File: src/rtl/fp_add_ctrl.sv
// Control FSM for the floating-point adder: operand load, exponent alignment, mantissa add, normalize.
// Optional build macro FPC_ALIGN_LIMIT_EN caps alignment at MANT_W shifts before clearing the small operand.
module fp_add_ctrl #(
    parameter int unsigned MANT_W = 24,
    parameter int unsigned ACNT_W = 5
) (
    input  logic       clk,
    input  logic       rst,
    input  logic       start,
    input  logic       a_exp_gt_b,
    input  logic       exp_eq,
    input  logic       sum_cout,
    input  logic       sum_msb,
    input  logic       sum_zero,
    input  logic       exp_max,
    input  logic       exp_min,
    output logic       ld_ops,
    output logic       ld_exp,
    output logic [1:0] exp_sel,
    output logic       cen_up_exp,
    output logic       cen_down_exp,
    output logic       swap,
    output logic       sh_small,
    output logic       clr_small,
    output logic       ld_sum,
    output logic       sh_r_sum,
    output logic       sh_l_sum,
    output logic       busy,
    output logic       done,
    output logic       ovf,
    output logic       unf,
    output logic       zero_res
);

    typedef enum logic [2:0] {
        StIdle,
        StLoad,
        StSetup,
        StAlign,
        StAdd,
        StNorm,
        StDone
    } state_e;

    localparam logic [1:0] SelExpA   = 2'd0;
    localparam logic [1:0] SelExpB   = 2'd1;
    localparam logic [1:0] SelExpMax = 2'd2;

    // Shift count at which the smaller mantissa has been shifted out entirely.
    localparam logic [ACNT_W-1:0] AlignLimit = ACNT_W'(MANT_W);

    state_e            state_q, state_d;
    logic              swap_q, swap_d;
    logic              ovf_q, ovf_d;
    logic              unf_q, unf_d;
    logic              zero_q, zero_d;
    logic [ACNT_W-1:0] acnt_q, acnt_d;
    logic [ACNT_W-1:0] acnt_inc;

    // Saturates at the limit so very long alignments cannot wrap the count.
    assign acnt_inc = (acnt_q == AlignLimit) ? acnt_q : acnt_q + ACNT_W'(1);

    always_ff @(posedge clk) begin
        if (!rst) begin
            state_q <= StIdle;
            swap_q  <= 1'b0;
            ovf_q   <= 1'b0;
            unf_q   <= 1'b0;
            zero_q  <= 1'b0;
            acnt_q  <= '0;
        end else begin
            state_q <= state_d;
            swap_q  <= swap_d;
            ovf_q   <= ovf_d;
            unf_q   <= unf_d;
            zero_q  <= zero_d;
            acnt_q  <= acnt_d;
        end
    end

    always_comb begin
        state_d      = state_q;
        swap_d       = swap_q;
        ovf_d        = ovf_q;
        unf_d        = unf_q;
        zero_d       = zero_q;
        acnt_d       = acnt_q;
        ld_ops       = 1'b0;
        ld_exp       = 1'b0;
        exp_sel      = SelExpA;
        cen_up_exp   = 1'b0;
        cen_down_exp = 1'b0;
        sh_small     = 1'b0;
        clr_small    = 1'b0;
        ld_sum       = 1'b0;
        sh_r_sum     = 1'b0;
        sh_l_sum     = 1'b0;
        done         = 1'b0;

        unique case (state_q)
            StIdle: begin
                if (start) begin
                    ovf_d   = 1'b0;
                    unf_d   = 1'b0;
                    zero_d  = 1'b0;
                    state_d = StLoad;
                end
            end
            StLoad: begin
                ld_ops  = 1'b1;
                state_d = StSetup;
            end
            StSetup: begin
                // Start the counter at the smaller exponent and count it up to the larger.
                ld_exp  = 1'b1;
                exp_sel = a_exp_gt_b ? SelExpB : SelExpA;
                swap_d  = ~a_exp_gt_b;
                acnt_d  = '0;
                state_d = StAlign;
            end
            StAlign: begin
                if (exp_eq) begin
                    state_d = StAdd;
`ifdef FPC_ALIGN_LIMIT_EN
                end else if (acnt_q == AlignLimit) begin
                    clr_small = 1'b1;
                    ld_exp    = 1'b1;
                    exp_sel   = SelExpMax;
                    state_d   = StAdd;
`endif
                end else begin
                    cen_up_exp = 1'b1;
                    sh_small   = 1'b1;
                    acnt_d     = acnt_inc;
                end
            end
            StAdd: begin
                ld_sum  = 1'b1;
                state_d = StNorm;
            end
            StNorm: begin
                if (sum_zero) begin
                    zero_d  = 1'b1;
                    state_d = StDone;
                end else if (sum_cout && exp_max) begin
                    ovf_d   = 1'b1;
                    state_d = StDone;
                end else if (sum_cout) begin
                    sh_r_sum   = 1'b1;
                    cen_up_exp = 1'b1;
                end else if (!sum_msb && exp_min) begin
                    unf_d   = 1'b1;
                    state_d = StDone;
                end else if (!sum_msb) begin
                    sh_l_sum     = 1'b1;
                    cen_down_exp = 1'b1;
                end else begin
                    state_d = StDone;
                end
            end
            StDone: begin
                done    = 1'b1;
                state_d = StIdle;
            end
            default: begin
                state_d = StIdle;
            end
        endcase
    end

    assign busy     = (state_q != StIdle);
    assign swap     = swap_q;
    assign ovf      = ovf_q;
    assign unf      = unf_q;
    assign zero_res = zero_q;

endmodule

File: config.mk
export PLATFORM = ihp-sg13g2
export DESIGN_NAME = fp_add_ctrl
export DESIGN_NICKNAME = d
export VERILOG_FILES = /design/src/rtl/fp_add_ctrl.sv
export SDC_FILE = /design/constraint.sdc
export NUM_CORES = 1
export LEC_CHECK = 0
export BUFFER_PORTS_ARGS = -buffer_cell sg13g2_buf_2
export CORE_AREA = 24 24 87 90
export DETAILED_ROUTE_END_ITERATION = 7
export DIE_AREA = 0 0 111 114
export PLACE_DENSITY = 0.5
export SLEW_MARGIN = 20
export SYNTH_ARGS = -nofsm -noshare
export SYNTH_HDL_FRONTEND = slang
export SYNTH_SLANG_ARGS = --single-unit
File: constraint.sdc
create_clock -name clk -period 1.4 [get_ports clk]
set_clock_uncertainty 0.2 [all_clocks]
set_input_delay 0 -clock clk [delete_from_list [all_inputs] [get_ports clk]]
set_output_delay 0 -clock clk [all_outputs]
set_load 0.01 [all_outputs]
==> summary.md, run 1 <==
| Metric | Value |
|---|---|
| Initial Utilization | `23.62%` |
| Max Fclk | `approximately 770 MHz` |
| Hold Crit Class | `input port to flip-flop` |
| Vias post-DR | `515` |
| Global placer's final weighted congestion | `between 0.5 and 0.6` |
| Final setup fails | `0` |
| Total Routed Length | `around 2400 µm` |
| Die span in y | `about 110 µm` |
| Dpl ws | `0.3294 ns` |
| CTS sink cnt | `7` |
| Syn Inst Count | `65` |
| Clock Path Buffers | `2` |
| Max transition margin | `between 90 and 100%` |
| CTS tree | `done` |
| Setup_tns | `0 ns` |
| Post-Syn Area per Cell | `between 10 and 15 µm²` |
| DR WL/cell | `approximately 22 µm` |
| Unrepaired setup endpoints after global routing | `no` |
| R2r setup slk | `about 0.096 ns` |
| Die ar. | `12650 µm²` |
| Number of port buffers | `24` |
| Post-Place Cells | `93` |
| Vias in the first global route | `approximately 590` |
| Fin cells | `between 100 and 150` |
| H-tree depth | `1` |
| Synth cell count leaders | `7 x dfrbpq_1, 6 x and2_1, 6 x o21ai_1` |
| Setup ws final | `0.09627 ns` |
| Most common cell in the synthesized netlist | `dfrbpq_1` |
| Die X | `111 µm` |
| Placed inst area | `1107 µm²` |
| Netlist cell types | `23` |
| Crit path max fanout | `8` |
| Top cell type's share of synthesized area | `around two fifths` |
| Max-fanout violation count | `0` |
| # IOs | `27` |
| Worst-Skew Late Latency | `between 0.15 and 0.2 ns` |
| P&R area growth vs syn | `48.08%` |
| Startpoint Class | `flip-flop` |
| Synth warn | `1` |
| Final hold viol count | `0` |
| Nets@finish | `between 100 and 150` |
| Max-slew violations | `0` |
| Static leakage | `~0.16 µW` |
| Min Hold Slack | `just over 0.01 ns` |
| Largest net degree at the start of global routing | `9` |
| PwrDens | `approximately 370 nW/µm²` |
| Design area | `1330 µm²` |
| Reg clk slew, reported paths | `approximately 0.050 ns` |
| Antenna Nets Post-Route | `0` |
| VDD IR max | `about 3300 µV` |
| Max-cap violation count | `0` |
| Status | `finished, final reports clean` |
| Vias per cell | `approximately 4.7` |
| Tmin final | `approximately 1.3 ns` |
| Initial DRC Count | `22` |
| Layout cell share with drive strength beyond 1 | `about a third` |
| Detailed Place HPWL | `just under 2000 µm` |
| Diode count | `0` |
| WS Path Type | `flip-flop to flip-flop` |
| Clock Tree Root | `buf_2` |
| Filler cells | `around 270` |
| Worst EP required | `1.24 ns` |
| Synthesized cell area | `about 900 µm²` |
| Inserted Clock Buffers | `3` |
| Critical Path End Type | `flip-flop` |
| Sequential share of the synthesized area | `between 30% and 40%` |
| Gr ovfl total | `0` |
| DR pass1 iterations | `2` |
| Tap cells | `0` |
| Largest cells by area after synthesis | `dfrbpq_1 38%, and2_1 6.1%, o21ai_1 6.1%, a21oi_1 5.1%, buf_16 5.1%` |
| Worst slew pin tran | `0.1673 ns` |
| # DRC | `0` |
| Seq cells post-synth | `7` |
| Crit share post-route | `93.12%` |
| Gr usage total | `2.777%` |
| Prevailing post-synth register cell | `dfrbpq_1` |
| First-pass GRT wire length | `approximately 3700 µm` |
| Std cell rows | `16` |
| Largest area contributor in the netlist | `dfrbpq_1` |
| Worst Path Arrival | `approximately 1.2 ns` |
| Area of the core | `3803 µm²` |
| Initial antenna violation count | `0` |
[critical path: stages, from the launching register on]
cell and delay [ns]:
dfrbpq_1 0.27, buf_1 0.13, and2_1 0.11, a21oi_1 0.07
nor2b_1 0.06, dlygate4sd3_1 0.37
[kinds of logic after synthesis]
family / share of synthesized area [%]
compound gates: 13.53
buf+inv: 10.51
flops: 38.19
other cells: 1.616
simple gates: 36.16
[placed cells by master (no fill, tap or decap)]
cell / n
tiehi: 7
a22oi_1: 2
nor3_1: 2
and2_2: 2
a21oi_1: 5
and3_1: 1
nand2b_2: 1
nor2_2: 1
or2_1: 1
and2_1: 6
nor3_2: 1
tielo: 2
nor2_1: 4
dfrbpq_2: 2
dfrbpq_1: 5
buf_2: 27
nor2b_1: 3
buf_1: 2
nor2b_2: 2
nand2b_1: 5
nand2_1: 4
dlygate4sd3_1: 11
inv_1: 6
o21ai_1: 6
nand4_1: 1
[sequential cells by signal (all words and copies together), names as in the netlist]
signal and flops:
state_q 3, ovf 1, unf 1, zero_res 1
swap 1
[power by group]
part / total (µW) / internal (µW) / switching (µW)
clock: 94.9 / 44.5 / 50.3
sequential: 297 / 286 / 11.0
combinational: 106 / 56.2 / 50.2
total: 499 / 387 / 111
[what timing repair did]
item | in CTS | in global routing
gates resized for setup | 0 | 2
hold buffers | 11 | 0
setup buffers | 0 | 1
setup endpoints to repair | 0 | 1
hold endpoints to repair | 7 | 0
[metal layers]
layer	vias up	track usage, %	wire length [µm]	share of wire [%]
Metal3	0	5.541	1268	53
Metal2	225	5.515	1120	47
Metal5	-	0	0	0
Metal1	290	-	-	-
Metal4	0	0	0	0
[cell type report]
class,instances,area [µm²],area share (%)
flip-flops and latches,7,346.6,26.06
inverters,5,27.22,2.046
clock inverters,1,5.443,0.4093
clock buffers,3,27.22,2.046
repair buffers,37,411.9,30.97
tie cells,9,65.32,4.911
multi-input cells,47,446.3,33.56
[metrics by stage]
step | power, µW | util [%]
floorplan | 352.3 | -
CTS | 497.9 | 34.69
global route | 527.3 | 34.97
finish | 498.6 | 34.97
detailed placement | 388.0 | 29.10
global placement | 387.5 | 29.10
[worst paths after layout]
check,start,end,cells past startpoint
max reg2reg,state_q[2],zero_res,5
min reg2reg,ovf,ovf,2
max,state_q[2],zero_res,5
min,sum_msb,state_q[0],5
Power figures use the tool's default switching activity.
==> inputs of run 2 (changes only) <==
Settings changed: CELL_PAD_IN_SITES_DETAIL_PLACEMENT set to 1, CELL_PAD_IN_SITES_GLOBAL_PLACEMENT set to 2, PLACE_DENSITY 0.5 to 0.78.
Clock period 1.4 ns to 1.1 ns, I/O delays scaled along.
==> run 2 against run 1 <==
Clock-buffer cell count unchanged. Power increased by 30%. Routed wire length increased by 19%. Combinational power increased by 42%. Via count increased by 12%. Final area increased by 2.2%. Flip-flop and latch count unchanged. Register-to-register slack got worse by 0.06 ns. Global-route usage increased by 0.24 points. Cell count increased by 2.8%. Critical endpoint is now cen_up_exp. Largest cell class unchanged.
==> summary.md, run 2 (synthesis gave the netlist of run 1 again) <==
| Metric | Value |
|---|---|
| Vias post-DR | `576` |
| Hold depth | `4` |
| Max transition margin | `94.82%` |
| Total Routed Length | `2845 µm` |
| Diode count | `0` |
| CTS tree | `done` |
| Commonest non-fill, non-tap cells in the layout | `28 x buf_2, 9 x dlygate4sd3_1, 7 x tiehi` |
| Max-fanout violation count | `0` |
| Static leakage | `between 0.1 and 0.15 µW` |
| Worst-Skew Late Latency | `~0.15 ns` |
| Global placer's final weighted congestion | `0.5086` |
| Clock Path Buffers | `2` |
| Nets@finish | `123` |
| Die ar. | `around 13000 µm²` |
| H-tree depth | `1` |
| CTS sink cnt | `7` |
| Clock Tree Root | `buf_2` |
| Worst r2r src | `state_q[0]` |
| Most frequent CP cell | `and2_2` |
| Crit-path max cell delay | `0.22 ns` |
| Tmin final | `around 1.1 ns` |
| DR pass1 iterations | `4` |
| Die span in y | `114 µm` |
| Filler cells | `roughly 290` |
| Max-cap violation count | `0` |
| Vias per cell | `around 5.1` |
| Initial antenna violation count | `0` |
| Initial Utilization | `between 20% and 30%` |
| Vias in the first global route | `a little under 600` |
| Commonest non-fill, non-tap cell in the layout | `buf_2` |
| Unrepaired setup endpoints after global routing | `yes` |
| Largest Register | `state_q` |
| Area of the core | `3803 µm²` |
| Worst EP required | `about 0.9 ns` |
| Gr ovfl total | `0` |
| Routed wl Metal3 | `around 1200 µm` |
| Metal4 routed WL | `around 45 µm` |
| Antenna Nets Post-Route | `0` |
| Metal2 wire length | `1601 µm` |
| Worst slew pin tran | `0.1299 ns` |
| Min Hold Slack | `between 0.015 and 0.02 ns` |
| Fin cells | `between 100 and 150` |
| R2r endpoint | `unf` |
| Dpl ws | `approximately 0.083 ns` |
| Reg2Reg Depth | `5` |
| DR WL/cell | `~25 µm` |
| Gr usage total | `roughly 3.0%` |
| Std cell rows | `16` |
| VDD IR max | `2263 µV` |
| Layout cell share with drive strength beyond 1 | `36.61%` |
| Number of port buffers | `24` |
| Hold EP | `state_q[1]` |
| Hold Crit Class | `input port to flip-flop` |
| Initial DRC Count | `40` |
| Post-Place Cells | `95` |
| Final hold viol count | `0` |
| Inserted Clock Buffers | `3` |
| First-pass GRT wire length | `about 4000 µm` |
| Hold Startpoint | `sum_zero` |
| Crit-path slowest cell | `dfrbpq_2` |
| Tap cells | `0` |
| P&R area growth vs syn | `51.31%` |
| PwrDens | `around 480 nW/µm²` |
| Reg clk slew, reported paths | `roughly 0.06 ns` |
| # IOs | `27` |
| Max-slew violations | `0` |
| Status | `finished, final reports clean` |
| Largest net degree at the start of global routing | `7` |
| Crit-path cells | `nor2b_2 -> and2_2 -> and2_2 -> or2_1 -> buf_2` |
| Crit path max fanout | `4` |
| # DRC | `0` |
| Detailed Place HPWL | `2089 µm` |
| Setup crit start | `state_q[0]` |
| Max reg flops | `3` |
| Worst Path Arrival | `0.88 ns` |
| Setup ws final | `around 0.025 ns` |
| Startpoint Class | `flip-flop` |
| Die X | `111 µm` |
| Crit share post-route | `between 90% and 100%` |
| WS Path Type | `flip-flop to output pin` |
| Final setup fails | `0` |
| Critical Path End Type | `output pin` |
| Max Fclk | `~930 MHz` |
| R2r setup slk | `approximately 0.04 ns` |
## run 2: changes by cell type in the layout (fill, tap and decap cells not counted), sizes merged
| cell | change |
|---|---|
| buf | +5 |
| dlygate4sd3 | -2 |
## run 2: cell type report
cell class	instances	area (µm²)	share of cell area, %
sequential	7	348.4	25.63
timing repair buffer	40	424.6	31.24
clock inverter	1	5.443	0.4005
clock buffer	3	27.22	2.003
tie	9	65.32	4.806
inverter	5	27.22	2.003
multi-input combinational	47	460.9	33.91
## run 2: how the worst max path moves through the flow
stage | to | slack [ns] | depth (start not counted)
3_5_place_dp | ovf | 0.08 | 4
2_1_floorplan | ovf | 0.11 | 4
4_1_cts | cen_up_exp | 0.02 | 5
5_1_grt | cen_up_exp | -0.04 | 5
6_report | cen_up_exp | 0.02 | 5
3_3_place_gp | state_q[0] | 0.08 | 4
## run 2: power by group
group / switching (µW) / internal (µW)
Sequential: 10.9 / 364
Clock: 67.8 / 56.8
Combinational: 74.5 / 76.0
Total: 153 / 497
## run 2: per-stage QoR
step	area (µm²)	total power, µW	setup TNS, ns	utilization, %
after floorplan	948.9	448.4	0	-
after global placement	1121	497.3	0	29.48
after detailed placement	1121	498.9	0	29.48
after CTS	1312	645.0	0	34.49
after global routing	1359	682.5	-0.08095	35.73
final	1359	650.2	0	35.73
## run 2: layer usage
| metal | share of wire [%] | global-route usage [%] | up-vias |
|---|---|---|---|
| Metal5 | 0 | 0 | - |
| Metal4 | 1.6 | 0 | 0 |
| Metal3 | 42 | 4.945 | 8 |
| Metal2 | 56 | 7.443 | 269 |
| Metal1 | - | - | 299 |
## run 2: what timing repair did
item / 4_1_cts / 5_1_grt
hold endpoints to repair: 8 / 1
setup buffers: 2 / 2
hold buffers: 8 / 1
setup endpoints to repair: 4 / 8
gates resized for setup: 3 / 4
pin swaps: 0 / 2
## run 2: critical path: cells and delay by family, from the launching register on
kind	cells	cell delay [ns]
buffers and inverters	1	0.08
flip-flops	1	0.22
AND/OR/NAND/NOR	4	0.43
==> inputs of run 3 (changes only) <==
Settings changed: ABC_AREA set to 1, CELL_PAD_IN_SITES_DETAIL_PLACEMENT 1 to 0.
==> run 3 against run 2 <==
The flow now finishes with violations (hold timing, setup timing). Maximum frequency down 5.4%. Area after synthesis down 4.2%. Clock power down 5%. Sequential power up 3%. Flip-flop and latch count unchanged. Largest power group unchanged. Highest routed layer unchanged.
==> summary.md, run 3 <==
| Metric | Value |
|---|---|
| Status | `finished, violations left` |
| Failing checks | `hold timing, setup timing` |
| Initial DRC Count | `40` |
| Max Used Layer | `Metal4` |
| Initial antenna violation count | `0` |
| Synth cell count leaders | `7 x dfrbpq_1, 7 x inv_1, 7 x nor2_1` |
| Syn Inst Count | `67` |
| Std cell rows | `16` |
| Gr ovfl total | `0` |
| Initial Utilization | `between 20% and 30%` |
| Die X | `around 110 µm` |
| Commonest non-fill, non-tap cells in the layout | `28 x buf_2, 18 x buf_1, 7 x inv_1, 7 x tiehi` |
| Clock Tree Root | `buf_2` |
| CTS tree | `done` |
| Commonest non-fill, non-tap cell in the layout | `buf_2` |
| Worst slew pin tran | `approximately 0.17 ns` |
| Startpoint Class | `flip-flop` |
| Setup ws final | `-0.03624 ns` |
| PwrDens | `543.8 nW/µm²` |
| Post-Place Cells | `approximately 110` |
| Sequential share of the synthesized area | `39.87%` |
| First-pass GRT wire length | `3614 µm` |
| H-tree depth | `1` |
| Gate power share | `~29%` |
| Number of port buffers | `24` |
| DR pass1 iterations | `2` |
| Setup crit start | `state_q[2]` |
| Global placer's final weighted congestion | `about 0.5` |
| # IOs | `27` |
| Clock Path Buffers | `2` |
| Vias in the first global route | `roughly 580` |
| Fin cells | `between 100 and 150` |
| Crit path max fanout | `4` |
| VDD IR max | `between 3000 and 4000 µV` |
| Largest area contributor in the netlist | `dfrbpq_1` |
| Vias post-DR | `536` |
| Nets@finish | `130` |
| Routed wl Metal3 | `~900 µm` |
| Vias per cell | `~4.5` |
| Worst r2r src | `state_q[2]` |
| Reg2Reg Depth | `6` |
| Largest cells by area after synthesis | `dfrbpq_1 40%, nor2_1 5.9%, nand2b_1 5.3%, nand3_1 5.3%, nor3_1 5.3%` |
| Total Routed Length | `about 2500 µm` |
| Reg clk slew, reported paths | `about 0.050 ns` |
| Worst EP required | `about 0.9 ns` |
| Seq cells post-synth | `7` |
| Diode count | `0` |
| Int Power | `~530 µW` |
| Die span in y | `between 100 and 150 µm` |
| Antenna Nets Post-Route | `0` |
| Static leakage | `0.1575 µW` |
| Top cell type's share of synthesized area | `39.87%` |
| End of the critical path | `cen_down_exp` |
| Final setup fails | `3` |
| Prevailing post-synth register cell | `dfrbpq_1` |
| R2r setup slk | `-0.04 ns` |
| Hold Crit Class | `input port to flip-flop` |
| Gr usage total | `around 2.7%` |
| Synthesized cell area | `between 800 and 900 µm²` |
| Largest net degree at the start of global routing | `6` |
| Total Power | `between 700 and 800 µW` |
| Max Fclk | `a little under 900 MHz` |
| Max transition margin | `93.14%` |
| Layout cell share with drive strength beyond 1 | `around 36%` |
| Clock network power share | `roughly 17%` |
| R2r endpoint | `state_q[0]` |
| Die ar. | `about 13000 µm²` |
| Largest Register | `state_q` |
| WS Path Type | `flip-flop to output pin` |
| Psw | `between 150 and 200 µW` |
| Inserted Clock Buffers | `3` |
| Tmin final | `1.136 ns` |
| Hold buffers post-CTS | `1` |
| DR WL/cell | `21.20 µm` |
| Tap cells | `0` |
| Netlist cell types | `22` |
| Area of the core | `roughly 3800 µm²` |
| Unrepaired setup endpoints after global routing | `yes` |
| Metal4 routed WL | `approximately 11 µm` |
| P&R area growth vs syn | `53.59%` |
| Post-Syn Area per Cell | `between 10 and 15 µm²` |
| Min Hold Slack | `-0.1806 ns` |
| # DRC | `0` |
| Dpl ws | `-0.01362 ns` |
| Critical Path End Type | `output pin` |
| Final hold viol count | `9` |
| Max-cap violation count | `0` |
| Metal2 wire length | `1615 µm` |
| Synth warn | `1` |
| Sequential Power Share | `54.1%` |
| Max-fanout violation count | `0` |
| Max-slew violations | `0` |
| Switching Fraction | `roughly a quarter` |
| Worst-Skew Late Latency | `about 0.15 ns` |
| Hold depth | `3` |
| Crit share post-route | `103.3%` |
| Setup_tns | `-0.1062 ns` |
| Detailed Place HPWL | `2090 µm` |
| CTS sink cnt | `7` |
| Worst Path Arrival | `0.94 ns` |
| Max reg flops | `3` |
[run 3: cell count changes in the layout (fill, tap and decap cells not counted), sizes merged]
cell | previous run | this run
buf | 34 | 46
and2 | 8 | 0
dlygate4sd3 | 9 | 1
inv | 6 | 11
nand3 | 0 | 5
nor3 | 3 | 7
o21ai | 6 | 2
a22oi | 2 | 0
nor2 | 5 | 7
nand2 | 4 | 5
nand2b | 6 | 5
nor4 | 0 | 1
[run 3: routing by layer]
| layer | vias up | global-route usage (%) |
|---|---|---|
| Metal5 | - | 0 |
| Metal4 | 0 | 0 |
| Metal3 | 2 | 3.694 |
| Metal2 | 222 | 7.790 |
| Metal1 | 312 | - |
[run 3: stage by stage]
stage	utilization [%]	area, µm²
2_1_floorplan	-	912.6
3_3_place_gp	31.06	1181
3_5_place_dp	31.06	1181
4_1_cts	33.06	1257
5_1_grt	34.73	1321
6_report	34.73	1321
[run 3: layout make-up]
class	instances	area [µm²]
fillers	267	2482
multi-input cells	45	435.5
repair buffers	44	373.8
flip-flops and latches	7	348.4
inverters	10	65.32
tie cells	9	65.32
clock buffers	3	27.22
clock inverters	1	5.443
[run 3: how the worst min path moves through the flow]
| stage | start | slack, ns | end |
|---|---|---|---|
| 2_1_floorplan | sum_zero | -0.17 | sh_r_sum |
| 3_3_place_gp | rst | -0.02 | state_q[2] |
| 3_5_place_dp | rst | -0.01 | state_q[2] |
| 4_1_cts | rst | -0.19 | state_q[2] |
| 5_1_grt | rst | -0.18 | state_q[2] |
| 6_report | rst | -0.18 | state_q[2] |
[run 3: critical path, cell delays in order (launching register included)]
cell and delay (ns):
dfrbpq_2 0.22, nand3_1 0.11, buf_1 0.09, buf_1 0.08
nor4_1 0.15, buf_2 0.14
[run 3: cell families (layout without fill, tap and decap cells)]
logic type	count (synthesis)	count (layout)	synth area share, %
AOI/OAI and AO/OA	7	7	8.017
buffers and inverters	13	58	9.916
DFF	7	7	39.87
other	2	9	1.688
and+or+nand+nor	38	38	40.51
[run 3: timing repair]
action,4_1_cts,5_1_grt
gates resized for setup,1,6
hold endpoints to repair,7,7
endpoints found under the setup margin,6,11
setup buffers,3,6
pin swaps,4,5
[run 3: power by group through the flow]
stage / combinational [µW] / clock (µW) / sequential, µW
after global placement: 185 / 0 / 390
final: 211 / 119 / 388
after CTS: 195 / 126 / 384
after global routing: 239 / 134 / 389
after detailed placement: 185 / 0 / 390
after floorplan: 98.9 / 0 / 393
